[src/rtl/cellrv32_fifo_lvl.sv]
// cellrv32_fifo_lvl: single-clock FIFO with exact fill level, programmable almost-full/almost-empty thresholds and sticky overflow/underflow flags
//   clk_i/rstn_i             clock, async active-low reset
//   clear_i                  synchronous flush of both pointers
//   wdata_i/we_i/free_o      write side
//   rdata_o/re_i/avail_o     read side
//   level_o/half_o           fill level and half-full status
//   afull_thr_i/afull_o      almost-full threshold and flag (level >= thr)
//   aempty_thr_i/aempty_o    almost-empty threshold and flag (level <= thr)
//   err_clr_i/ovf_o/unf_o    sticky error flags and their clear
module cellrv32_fifo_lvl #(
  parameter int   FIFO_DEPTH = 4,
  parameter int   FIFO_WIDTH = 8,
  parameter logic FIFO_RSYNC = 1'b0,
  parameter logic FIFO_SAFE  = 1'b0,
  parameter logic FIFO_GATE  = 1'b0
) (
  input  logic                          clk_i,
  input  logic                          rstn_i,
  input  logic                          clear_i,
  input  logic [FIFO_WIDTH-1:0]         wdata_i,
  input  logic                          we_i,
  output logic                          free_o,
  input  logic                          re_i,
  output logic [FIFO_WIDTH-1:0]         rdata_o,
  output logic                          avail_o,
  output logic [$clog2(FIFO_DEPTH):0]   level_o,
  output logic                          half_o,
  input  logic [$clog2(FIFO_DEPTH):0]   afull_thr_i,
  input  logic [$clog2(FIFO_DEPTH):0]   aempty_thr_i,
  output logic                          afull_o,
  output logic                          aempty_o,
  input  logic                          err_clr_i,
  output logic                          ovf_o,
  output logic                          unf_o
);
  localparam int LW = $clog2(FIFO_DEPTH) + 1;
  if ((FIFO_DEPTH < 1) || ((FIFO_DEPTH & (FIFO_DEPTH - 1)) != 0) || (FIFO_WIDTH < 1))
    $error("CELLRV32 CONFIG ERROR: FIFO_DEPTH must be a power of two >= 1 and FIFO_WIDTH >= 1");
  logic [LW-1:0]         w_pnt, r_pnt;
  logic                  full, we, re;
  logic [FIFO_WIDTH-1:0] mem_rd, rdata_q, rdata;
  assign level_o  = w_pnt - r_pnt;
  assign full     = level_o == LW'(FIFO_DEPTH);
  assign free_o   = ~full;
  assign avail_o  = |level_o;
  assign half_o   = (FIFO_DEPTH == 1) ? level_o[0] : (level_o >= LW'(FIFO_DEPTH / 2));
  assign afull_o  = level_o >= afull_thr_i;
  assign aempty_o = level_o <= aempty_thr_i;
  assign we       = we_i & (~FIFO_SAFE | free_o);
  assign re       = re_i & (~FIFO_SAFE | avail_o);
  always_ff @(posedge clk_i or negedge rstn_i) begin
    if (!rstn_i) begin
      w_pnt <= '0;
      r_pnt <= '0;
      ovf_o <= 1'b0;
      unf_o <= 1'b0;
    end else begin
      w_pnt <= clear_i ? '0 : w_pnt + LW'(we);
      r_pnt <= clear_i ? '0 : r_pnt + LW'(re);
      // a new error in the same cycle as a clear keeps the flag set
      ovf_o <= (we_i & full) | (ovf_o & ~(err_clr_i | clear_i));
      unf_o <= (re_i & ~avail_o) | (unf_o & ~(err_clr_i | clear_i));
    end
  end
  if (FIFO_DEPTH == 1) begin : g_reg
    logic [FIFO_WIDTH-1:0] mem_q;
    always_ff @(posedge clk_i) if (we) mem_q <= wdata_i;
    assign mem_rd = mem_q;
  end else begin : g_mem
    logic [FIFO_WIDTH-1:0] mem [FIFO_DEPTH];
    always_ff @(posedge clk_i) if (we) mem[w_pnt[LW-2:0]] <= wdata_i;
    assign mem_rd = mem[r_pnt[LW-2:0]];
  end
  always_ff @(posedge clk_i) rdata_q <= mem_rd;
  assign rdata   = FIFO_RSYNC ? rdata_q : mem_rd;
  assign rdata_o = (~FIFO_GATE | avail_o) ? rdata : '0;
endmodule

[config.mk]
export PLATFORM = ihp-sg13g2
export DESIGN_NAME = cellrv32_fifo_lvl
export DESIGN_NICKNAME = d
export VERILOG_FILES = /design/src/rtl/cellrv32_fifo_lvl.sv
export SDC_FILE = /design/constraint.sdc
export NUM_CORES = 1
export LEC_CHECK = 0
export BUFFER_PORTS_ARGS = -buffer_cell sg13g2_buf_2
export CORE_AREA = 35 35 126 129
export DETAILED_ROUTE_END_ITERATION = 16
export DIE_AREA = 0 0 161 164
export PLACE_DENSITY_LB_ADDON = 0.12
export SYNTH_ARGS = -nofsm -noshare
export SYNTH_HDL_FRONTEND = slang
export SYNTH_SLANG_ARGS = --single-unit
[constraint.sdc]
create_clock -name clk_i -period 1.95 [get_ports clk_i]
set_input_delay 0.195 -clock clk_i [delete_from_list [all_inputs] [get_ports clk_i]]
set_output_delay 0.195 -clock clk_i [all_outputs]
set_load 0.01 [all_outputs]
Word level (Yosys, flattened, before mapping)
Memory sizes are Yosys's and may differ from the RTL's.
Cells that the tools add are included.
Cells by class
  multiplexer cells: 4
  bitwise gates (word level): 10
  $add $sub $neg: 3
  order comparisons: 3
  shifts and indexed selects: 0
  reduce and logical (&&, ||, !) cells: 1
  divide/modulo/power cells: 0
  multiply operators: 0
  eq/ne operators: 1
Operator list (number)
  $add A3 B1 Y3: 2
  $mux W3: 2
  $and A1 B1 Y1: 4
  $eq A3 B3 Y1 const B: 1
  $ge A3 B2 Y1 const B: 1
  $ge A3 B3 Y1: 1
  $le A3 B3 Y1: 1
  $not A1 Y1: 3
  $or A1 B1 Y1: 3
  $reduce_or A3 Y1: 1
  $sub A3 B3 Y3: 1
  $mux W1: 2
Word-level totals
  memory bits (writable): 32
  output and inout bits: 18
  input port bits: 20
  memories: 1
  memory bits (read-only): 0
  latch bits: 0
  logic and storage cells: 27
  register bits: 8
Memory list
  g_mem.mem: words 4, bits a word 8, rd ports 1, clocked after Yosys merged registers in 0, wr ports 1, line 70  | logic [FIFO_WIDTH-1:0] mem [FIFO_DEPTH];

Logic depth before layout (Yosys ltp)
Gate-level depths: netlist of run 1.
  depth after elaboration: 5
  depth in mapped cells: 7
  gate-level depth less buffers: 6

Least setup slack after synthesis of run 1
No wires, ideal clock.
  path kind: register to output
  start point: register w_pnt[1]
  end point: output aempty_o
  arrival: 1.016 ns
  setup slack: 0.739 ns
  stages on the path, launching flop included: 7
  path buffers: 1
  required time: 1.755 ns
  path through: dfrbpq_1 > buf_16 > xnor2_1 > nor2_2 > a221oi_1 > nand3_1 > a21oi_1
On the way
  longest elaborated chain between the ends: 2
Ends and longest elaborated chain
  start: declaration: line 39  | logic [LW-1:0] w_pnt, r_pnt;
  start signal: assignment: line 58  | w_pnt <= clear_i ? '0 : w_pnt + LW'(we);
  $sub A3 B3 Y3: line 42  | assign level_o = w_pnt - r_pnt;
  $le A3 B3 Y1: line 48  | assign aempty_o = level_o <= aempty_thr_i;
  end: declaration: line 31  | output logic aempty_o,
Every way passes these cells.

Worst setup path in the final report of run 1
  start point: register r_pnt[1]
  end point: output aempty_o
On the way
  longest elaborated chain between the ends: 2
Ends and longest elaborated chain
  start: declaration: line 39
  start signal: assignment: line 59  | r_pnt <= clear_i ? '0 : r_pnt + LW'(re);
  $sub A3 B3 Y3: line 42
  $le A3 B3 Y1: line 48
Every way passes these cells.

==> results of run 1 <==
power by group:
group          switching [uW]  total (uW)  internal (uW)
sequential               78.3        1480           1400
combinational             173         417            244
clock                     178         348            169
total                     429        2240           1810
metrics by stage:
stage	setup slack, ns	area, um2	hold slack, ns	power (uW)
floorplan	0.739	3810	0.251	1760
global placement	0.581	4100	0.288	1890
detailed placement	0.526	4100	0.295	1920
CTS	0.263	4230	0.134	2270
global route	0.129	4230	0.133	2350
finish	0.278	4230	0.149	2240
how the worst max path moves through the flow:
stage                to                from  cells after the start
2_1_floorplan  aempty_o  w_pnt[1]$_DFF_PN0_                      6
3_3_place_gp   aempty_o  r_pnt[1]$_DFF_PN0_                      7
3_5_place_dp   aempty_o  r_pnt[1]$_DFF_PN0_                      7
4_1_cts        aempty_o  r_pnt[1]$_DFF_PN0_                      7
5_1_grt        aempty_o  r_pnt[1]$_DFF_PN0_                      7
6_report       aempty_o  r_pnt[1]$_DFF_PN0_                      7
cell type report:
cell class / instances / area [um2] / share of cell area (%)
timing repair buffer: 44 / 386 / 9.13
multi-input combinational: 98 / 1470 / 34.8
tie: 32 / 232 / 5.49
sequential: 40 / 1960 / 46.3
clock buffer: 9 / 131 / 3.09
inverter: 9 / 49.0 / 1.16
synthesized netlist by cell type (2+ instances only):
library cell / number
inv_1: 9
a22oi_1: 3
nor2b_1: 2
mux2_1: 32
a21oi_1: 5
dfrbpq_1: 40
nand2b_1: 4
nand2_1: 4
xnor2_1: 6
nand3_1: 4
buf_2: 2
nor2_1: 11
o21ai_1: 5
nor3_1: 2
nor2_2: 2
mux4_1: 8
xor2_1: 5
buf_1: 3
logic make-up (layout without fill, tap and decap cells):
group / count (synthesis) / in the layout
simple gates: 32 / 32
flops: 40 / 40
other cells: 1 / 32
xor+xnor: 11 / 11
buf+inv: 16 / 62
mux: 40 / 40
compound gates: 15 / 15
state kept, by name, indices dropped and copies added, names as in the netlist:
signal / flops
w_pnt: 3
g_mem.mem: 32
r_pnt: 3
unf_o: 1
ovf_o: 1
worst reg2reg max path: stages (launching register included):
cell and delay [ns]:
dfrbpq_1 0.24, buf_1 0.16, nand3_1 0.31, buf_1 0.23, mux2_1 0.18
cell usage in the layout (no fill, tap or decap):
master,count
dfrbpq_1,40
buf_2,37
mux2_1,32
tiehi,32
nor2_1,11
inv_1,9
buf_4,9
mux4_1,8
buf_1,7
xnor2_1,6
xor2_1,5
a21oi_1,5
o21ai_1,5
nand2b_1,4
nand2_1,4
nand3_1,4
a22oi_1,3
nor2b_1,2
nor3_1,2
nor2_2,2
or2_1,1
a21o_1,1
a221oi_1,1
nor3_2,1
nand3b_1,1
per-layer routing:
| metal | vias to the layer above | wire, um |
|---|---|---|
| Metal4 | 0 | 84 |
| Metal2 | 604 | 3890 |
| Metal1 | 705 | - |
| Metal5 | - | 0 |
| Metal3 | 13 | 2980 |
==> run metrics, run 1 <==
outcome completed; DR vias/cell ~5.7; final setup TNS 0 ns; CP max stage cell dfrbpq_1; main combinational cell family by area after synthesis multiplexers; DR pass1 iterations 4; clock sink count 40; die area between 20000 and 30000 um2; Tot GR Track Use under 10%; R2R Path End g_mem.mem[3][5]$_DFFE_PP_; ANT nets after route 0; vias in the first global route between 1000 and 1500; ys flop type dfrbpq_1; main area contributors after synthesis dfrbpq_1 55%, mux2_1 16%, mux4_1 8.5%, xnor2_1 2.4%, nor2_1 2.2%; max-fanout violation count 0; first-pass GRT wire length around 10000 um; fraction of layout cells with a size suffix above 1 21.1%; number of diodes 0; HP Start clear_i; CTS H-tree lvls 3; leak pwr ~0.27 uW; Detailed Place HPWL about 5600 um; post-CTS setup repair buffer count 0; area of the mapped netlist around 3600 um2; Fmax achieved between 500 and 600 MHz; Hold Buf Count CTS 0; placed cell count around 220; Final period util between 80% and 90%; setup violators final 0; gpl congestion 0.540; Worst setup SP type flop; TAP cells 0; Slew @ Worst Pin 0.486 ns; Synth Warn # 1; worst vdd ir 1.48 mV; crit path kind reg2out; gr busiest metal Metal2; final worst path period need 1.67 ns; nets 254; initial antenna violation count 0; Buf/Inv on CP 2; GR Metal2 Demand/Resource 9.46%; Worst R2R Path Depth 4; routed vias 1322; Root Buffer buf_4; compound-gate portion of the synthesized area ~4.2%; number of buffers created by CTS 9; Crit path required time around 1.8 ns; maxcap violations 0; largest net degree at the start of global routing 9; chip width roughly 160 um; post-synthesis simple-gate area fraction 7.74%; CP top delay family flip-flops; count of cell types in the netlist 26; Worst Path Arrival roughly 1.5 ns; Post-Syn Instances around 160; leading area contributor after synthesis dfrbpq_1; Initial DRC Count 63; Die H 164 um; worst-skew pair later-pin latency about 0.22 ns; r2r setup slk approximately 0.72 ns; worst path cell trace xnor2_1 -> buf_1 -> nor2_2 -> a221oi_1 -> nand3_1 -> a21oi_1 -> buf_2; Slew Limit Fails 0; Metal3 usage about 5.7%; Syn Area/Cell roughly 23 um2; Clock Skews 0.00296 ns; Setup crit end kind primary output; wire per inst roughly 30 um; CTS clk-pin slew, worst paths 0.04 ns; CTS resizes 0; CTS tree built; #FFs+latches synth 40; gr ovfl total 0; Worst Hold Path EP w_pnt[0]$_DFF_PN0_; filler instances ~470; final cell count without fillers around 230; Critical R2R Launch w_pnt[0]$_DFF_PN0_; DRT Wirelength roughly 7000 um; Metal4 usage 0%; Final Util 51.4%; cell depth of the worst min-delay path 2; worst min path class in2reg; Slew Limit Headroom approximately 80%; post-synthesis xor/xnor area fraction under 10%; Max clock buf depth 2; io pins 38; Largest stage delay, worst path approximately 0.29 ns; critical path peak fanout 8; row count 24; PD cells between 500 and 600 nW/um2; DRC viols 0; core area ~8200 um2; unrepaired setup endpoints after global routing false; Hold Vio Cnt, Final 0; Area Overhead vs Synth 17.9%; top-area cell type share of the netlist area between 50% and 60%; proportion of synthesized area in mux cells 24.7%; initial core utilization about 44%; PortBufs 37; sequential element share of the synthesized area between 50% and 60%
Note: power is estimated with default switching activity, not from simulation.
==> run 2, diff against run 1 <==
Settings changed: CORE_AREA 35 35 126 129 to 35 35 117 120, CTS_CLUSTER_SIZE from default to 6, DIE_AREA 0 0 161 164 to 0 0 152 155.
==> run 2 against run 1 <==
Effect of this change:
- worst hold slack worse by 0.0048 ns
- design area stayed put
- total power is 0.10% higher
- sequential share of layout area stayed put
- clock power hardly changed
- flip-flop and latch count stayed put
- die area is 11% lower
- critical path type unchanged
==> run metrics, run 2 (synthesis gave the netlist of run 1 again) <==
outcome completed; Hold Buf Count CTS 0 (unchanged); unrepaired setup endpoints after global routing false; setup violators final 0 (unchanged); max-fanout violation count 0 (unchanged); fin worst setup slack 0.315 ns (+0.0369 ns); most common cell after layout, fill and taps aside dfrbpq_1; CTS clk-pin slew, worst paths 0.04 ns (about the same); routed vias 1343 (+1.6%); CP top delay family flip-flops; Post-DP Area 4100 um2 (unchanged); worst vdd ir 3.14 mV (+110%); final worst path period need 1.63 ns (-0.0369 ns); DR pass1 iterations 4 (unchanged); R2R Path End g_mem.mem[3][1]$_DFFE_PP_; final setup TNS 0 ns (unchanged); Max clock buf depth 2 (unchanged); row count 21 (-13%); Buf/Inv on CP 2 (unchanged); die area 23600 um2 (-11%); Slew Limit Headroom 81.0% (+0.35 points); Worst setup SP type flop; worst-skew pair later-pin latency 0.23 ns (about the same); wire per inst 29.4 um (-1.7%); io pins 38 (unchanged); PortBufs 37 (unchanged); CP max stage cell dfrbpq_1; critical path peak fanout 8 (unchanged); Worst Path Arrival 1.44 ns (-0.04 ns); Worst R2R Path Depth 4 (unchanged); DR WL Metal3 2890 um (-2.8%); most frequent cells in the layout 40 x dfrbpq_1, 37 x buf_2, 32 x mux2_1, 32 x tiehi, 11 x nor2_1; DRT Wirelength 6830 um (-1.7%); Initial DRC Count 70 (+11%); cell depth of the worst min-delay path 2 (unchanged); Metal4 routed wirelength 140 um (+67%); HP Start clear_i; Worst Hold Path EP w_pnt[0]$_DFF_PN0_; gpl congestion 0.542 (+0.33%); TAP cells 0 (unchanged); Detailed Place HPWL 5390 um (-3.0%); largest net degree at the start of global routing 9 (unchanged); CTS tree built; DRC viols 0 (unchanged); PD cells 531 nW/um2 (+0.10%); max reg flops 32 (unchanged); Final period util 83.8% (-1.9 points); initial antenna violation count 0 (unchanged); leak pwr 0.163 uW (-40%); maxcap violations 0 (unchanged); gr ovfl total 0 (unchanged); Critical R2R Launch w_pnt[0]$_DFF_PN0_; Clock Skews 0.00545 ns (+0.00249 ns); crit path kind reg2out; worst slack, placed 0.551 ns (+0.0246 ns); chip width 152 um (-5.6%); worst min path class in2reg; Root Buffer buf_4; DR vias/cell 5.79 (+1.6%); worst path cell trace xnor2_1 -> buf_1 -> nor2_2 -> a221oi_1 -> nand3_1 -> a21oi_1 -> buf_2; core area 6480 um2 (-21%); Die H 155 um (-5.5%); Largest stage delay, worst path 0.30 ns (about the same); final instance area 4230 um2 (unchanged); clock sink count 40 (unchanged); fraction of layout cells with a size suffix above 1 21.1% (unchanged); Tot GR Track Use 3.99% (+0.30 points); vias in the first global route 1452 (-0.41%); nets 254 (unchanged); Setup crit end kind primary output; first-pass GRT wire length 10300 um (-1.6%); r2r setup slk 0.74 ns (+0.02 ns); number of buffers created by CTS 9 (unchanged); Fmax achieved 612 MHz (+2.3%); Slew Limit Fails 0 (unchanged); CTS H-tree lvls 3 (unchanged); Crit path required time 1.75 ns (about the same); Design Power 2250 uW (+0.10%); initial core utilization 55.4% (+12 points); number of diodes 0 (unchanged); post-CTS setup repair buffer count 0 (unchanged); Hold Vio Cnt, Final 0 (unchanged); highest routed layer Metal4; CTS resizes 0 (unchanged); Area Overhead vs Synth 17.9% (unchanged); Slew @ Worst Pin 0.477 ns (-0.00880 ns); filler instances 322 (-32%); wl on Metal2 3800 um (-2.2%); ANT nets after route 0 (unchanged)
run 2: how the worst max path moves through the flow:
stage	startpoint	slack, ns	endpoint	cells after the start
finish	r_pnt[1]$_DFF_PN0_	0.32	aempty_o	7
global route	r_pnt[1]$_DFF_PN0_	0.18	aempty_o	7
CTS	r_pnt[1]$_DFF_PN0_	0.30	aempty_o	7
detailed placement	r_pnt[1]$_DFF_PN0_	0.55	aempty_o	7
global placement	r_pnt[1]$_DFF_PN0_	0.62	aempty_o	7
floorplan	w_pnt[1]$_DFF_PN0_	0.74	aempty_o	6
run 2: routing by layer:
metal / GRT usage [%] / up-vias
Metal2: 9.91 / 614
Metal1: - / 705
Metal4: 0 / 0
Metal3: 6.45 / 24
Metal5: 0 / -
run 2: layout make-up:
class                   instances  area, um2  area share, %
tie cells                      32        232           5.49
clock buffers                   9        131           3.09
inverters                       9       49.0           1.16
repair buffers                 44        386           9.13
flip-flops and latches         40       1960           46.3
multi-input cells              98       1470           34.8
run 2: through the flow:
step / util [%] / hold WS, ns / cells
2_1_floorplan: - / 0.251 / 186
6_report: 65.3 / 0.144 / 232
4_1_cts: 65.3 / 0.137 / 232
5_1_grt: 65.3 / 0.131 / 232
3_3_place_gp: 63.3 / 0.288 / 223
3_5_place_dp: 63.3 / 0.306 / 223
run 2: power by group:
part | internal, uW | switching [uW] | total (uW)
Clock | 169 | 179 | 349
Sequential | 1400 | 81.0 | 1480
Combinational | 244 | 171 | 415
Total | 1810 | 432 | 2250
==> run 3, diff against run 2 <==
Settings changed: CORE_AREA 35 35 117 120 to 35 35 121 124, DIE_AREA 0 0 152 155 to 0 0 156 159.
Clock period 1.95 ns to 1.34 ns, I/O delays scaled along.
==> run 3 against run 2 <==
Effect of this change:
- routed wire length grew 1.2%
- clock-buffer cell count did not move
- clock skew is 0.0028 ns lower
- largest cell class unchanged
- critical endpoint is now afull_o
- critical path type unchanged
==> run metrics, run 3 (synthesis gave the netlist of run 1 again) <==
PD cells 748 nW/um2 (+41%); leak pwr 0.198 uW (+22%); chip width 156 um (+2.6%); DRT Wirelength 6910 um (+1.2%); Tot GR Track Use 3.82% (-0.18 points); worst vdd ir 8.04 mV (+160%); CTS H-tree lvls 3 (unchanged); final cell count without fillers 250 (+7.8%); Metal4 routed wirelength 142 um (+1.4%); Crit path required time 1.21 ns (-0.54 ns); vias in the first global route 1503 (+3.5%); final worst path period need roughly 1.3 ns; Root Buffer buf_4; placed cell count 228 (+2.2%); ANT nets after route 0 (unchanged); combinational share of power 19.4% (+0.9 points); DR vias/cell 5.50 (-4.9%); fraction of layout cells with a size suffix above 1 23.2% (+2.1 points); TAP cells 0 (unchanged); unrepaired setup endpoints after global routing true; Hold Buf Count CTS 0 (unchanged); io pins 38 (unchanged); Area Overhead vs Synth 22.3%; Die H 159 um (+2.6%); Int Pwr 2670 uW (+47%); Initial DRC Count 86 (+23%); filler instances 355 (+10%); Worst Path Arrival 1.19 ns (-0.25 ns); routed vias 1376 (+2.5%); wire per inst 27.6 um (-6.1%); switching portion of total power 18.8% (-0.43 points); wl on Metal2 3890 um (+2.3%); Worst setup SP type flop; most frequent cells in the layout 40 x buf_2, 37 x dfrbpq_1, 32 x mux2_1, 32 x tiehi, 21 x buf_1; die area 24800 um2 (+5.3%); number of diodes 0 (unchanged); worst min path class in2reg; switching pwr 617 uW (+43%); core area 7150 um2 (+10%); Final period util 98.5%; Clk pwr share 15.1% (-0.4 points); PortBufs 37 (unchanged); DR WL Metal3 2880 um (-0.38%); max-fanout violation count 0 (unchanged); Clock Skews 0.00261 ns (-0.00283 ns); worst-skew pair later-pin latency 0.22 ns (about the same); Hold Vio Cnt, Final 0 (unchanged); Fmax achieved between 700 and 800 MHz; Setup crit end kind primary output; DR pass1 iterations 4 (unchanged); outcome completed; Slew Limit Fails 0 (unchanged); Slew Limit Headroom 77.5% (-3.5 points); nets 272 (+7.1%); largest net degree at the start of global routing 9 (unchanged); setup violators final 0 (unchanged); initial antenna violation count 0 (unchanged); critical path peak fanout 4 (-4); max reg flops 32 (unchanged); initial core utilization 50.2% (-5.2 points); Hold WS 0.0937 ns (-0.0501 ns); gr ovfl total 0 (unchanged); DRC viols 0 (unchanged); first-pass GRT wire length 10400 um (+1.0%); most common cell after layout, fill and taps aside buf_2; clock sink count 40 (unchanged); crit path kind reg2out; row count 22 (+4.8%); Max clock buf depth 2 (unchanged); Detailed Place HPWL 5500 um (+2.0%); Slew @ Worst Pin 0.565 ns (+0.0883 ns); power share of the sequential group 65.5% (-0.5 points); CTS tree built; maxcap violations 0 (unchanged); CTS clk-pin slew, worst paths 0.04 ns (about the same); gpl congestion 0.547 (+1.1%); number of buffers created by CTS 9 (unchanged)
## run 3: changes by cell type in the layout (fill, tap and decap cells not counted)
cell      previous run  this run
buf_1                7        21
a21oi_1              5         4
nor2b_2              0         1
nor2b_1              2         1
dfrbpq_2             0         3
dfrbpq_1            40        37
buf_2               37        40
a21oi_2              0         1
buf_4                9        10
## run 3: path summary, 6_finish.rpt
| kind | depth (start not counted) | start | endpoint | slack (ns) |
|---|---|---|---|---|
| worst max-delay path | 8 | w_pnt[1]$_DFF_PN0_ | afull_o | 0.02 |
| max in group asynchronous | 1 | rstn_i | r_pnt[1]$_DFF_PN0_ | 1.15 |
| worst min-delay path | 2 | clear_i | r_pnt[0]$_DFF_PN0_ | 0.09 |
| worst min register to register | 1 | g_mem.mem[1][2]$_DFFE_PP_ | g_mem.mem[1][2]$_DFFE_PP_ | 0.32 |
| min in group asynchronous | 1 | rstn_i | r_pnt[0]$_DFF_PN0_ | 0.16 |
| worst max register to register | 3 | w_pnt[1]$_DFF_PN0_ | g_mem.mem[2][1]$_DFFE_PP_ | 0.22 |
## run 3: through the flow
step                      power, uW  TNS, ns  instance area (um2)  setup WS, ns  utilization, %
after global routing           3420   -0.114                 4390       -0.0636            61.4
after CTS                      3310        0                 4370       0.00236            61.1
after detailed placement       2790        0                 4140         0.104            57.9
after global placement         2760        0                 4140         0.213            57.9
final                          3280        0                 4390        0.0197            61.4
after floorplan                2550        0                 3810         0.190               -
## run 3: power groups by stage
| stage | sequential, uW | combinational [uW] | clock [uW] |
|---|---|---|---|
| after detailed placement | 2180 | 617 | 0 |
| final | 2150 | 636 | 495 |
| after global routing | 2180 | 698 | 548 |
| after floorplan | 2130 | 427 | 0 |
| after CTS | 2160 | 644 | 514 |
| after global placement | 2160 | 601 | 0 |
## run 3: area by class of cell
cell class	instances	area [um2]	area share, %
inverters	9	49.0	1.12
tie cells	32	232	5.29
multi-input cells	98	1480	33.8
flip-flops and latches	40	1970	44.8
clock buffers	9	131	2.98
repair buffers	62	530	12.1
## run 3: worst max-delay path, stage by stage, from the launching register on
cell      delay (ns)
dfrbpq_2        0.21
xnor2_1         0.10
buf_2           0.11
buf_1           0.07
a21o_1          0.10
o21ai_1         0.06
nor3_1          0.12
o21ai_1         0.09
buf_2           0.11
## run 3: repair_timing
action | CTS | global route
endpoints found under the setup margin | 7 | 4
setup buffers | 12 | 1
gates resized for setup | 6 | 2
pin swaps | 6 | 4
## run 3: per-layer routing
| metal | track usage (%) | share of wire, % | vias up |
|---|---|---|---|
| Metal1 | - | - | 742 |
| Metal2 | 9.73 | 56 | 612 |
| Metal3 | 5.89 | 42 | 22 |
| Metal4 | 0 | 2.1 | 0 |
| Metal5 | 0 | 0 | - |
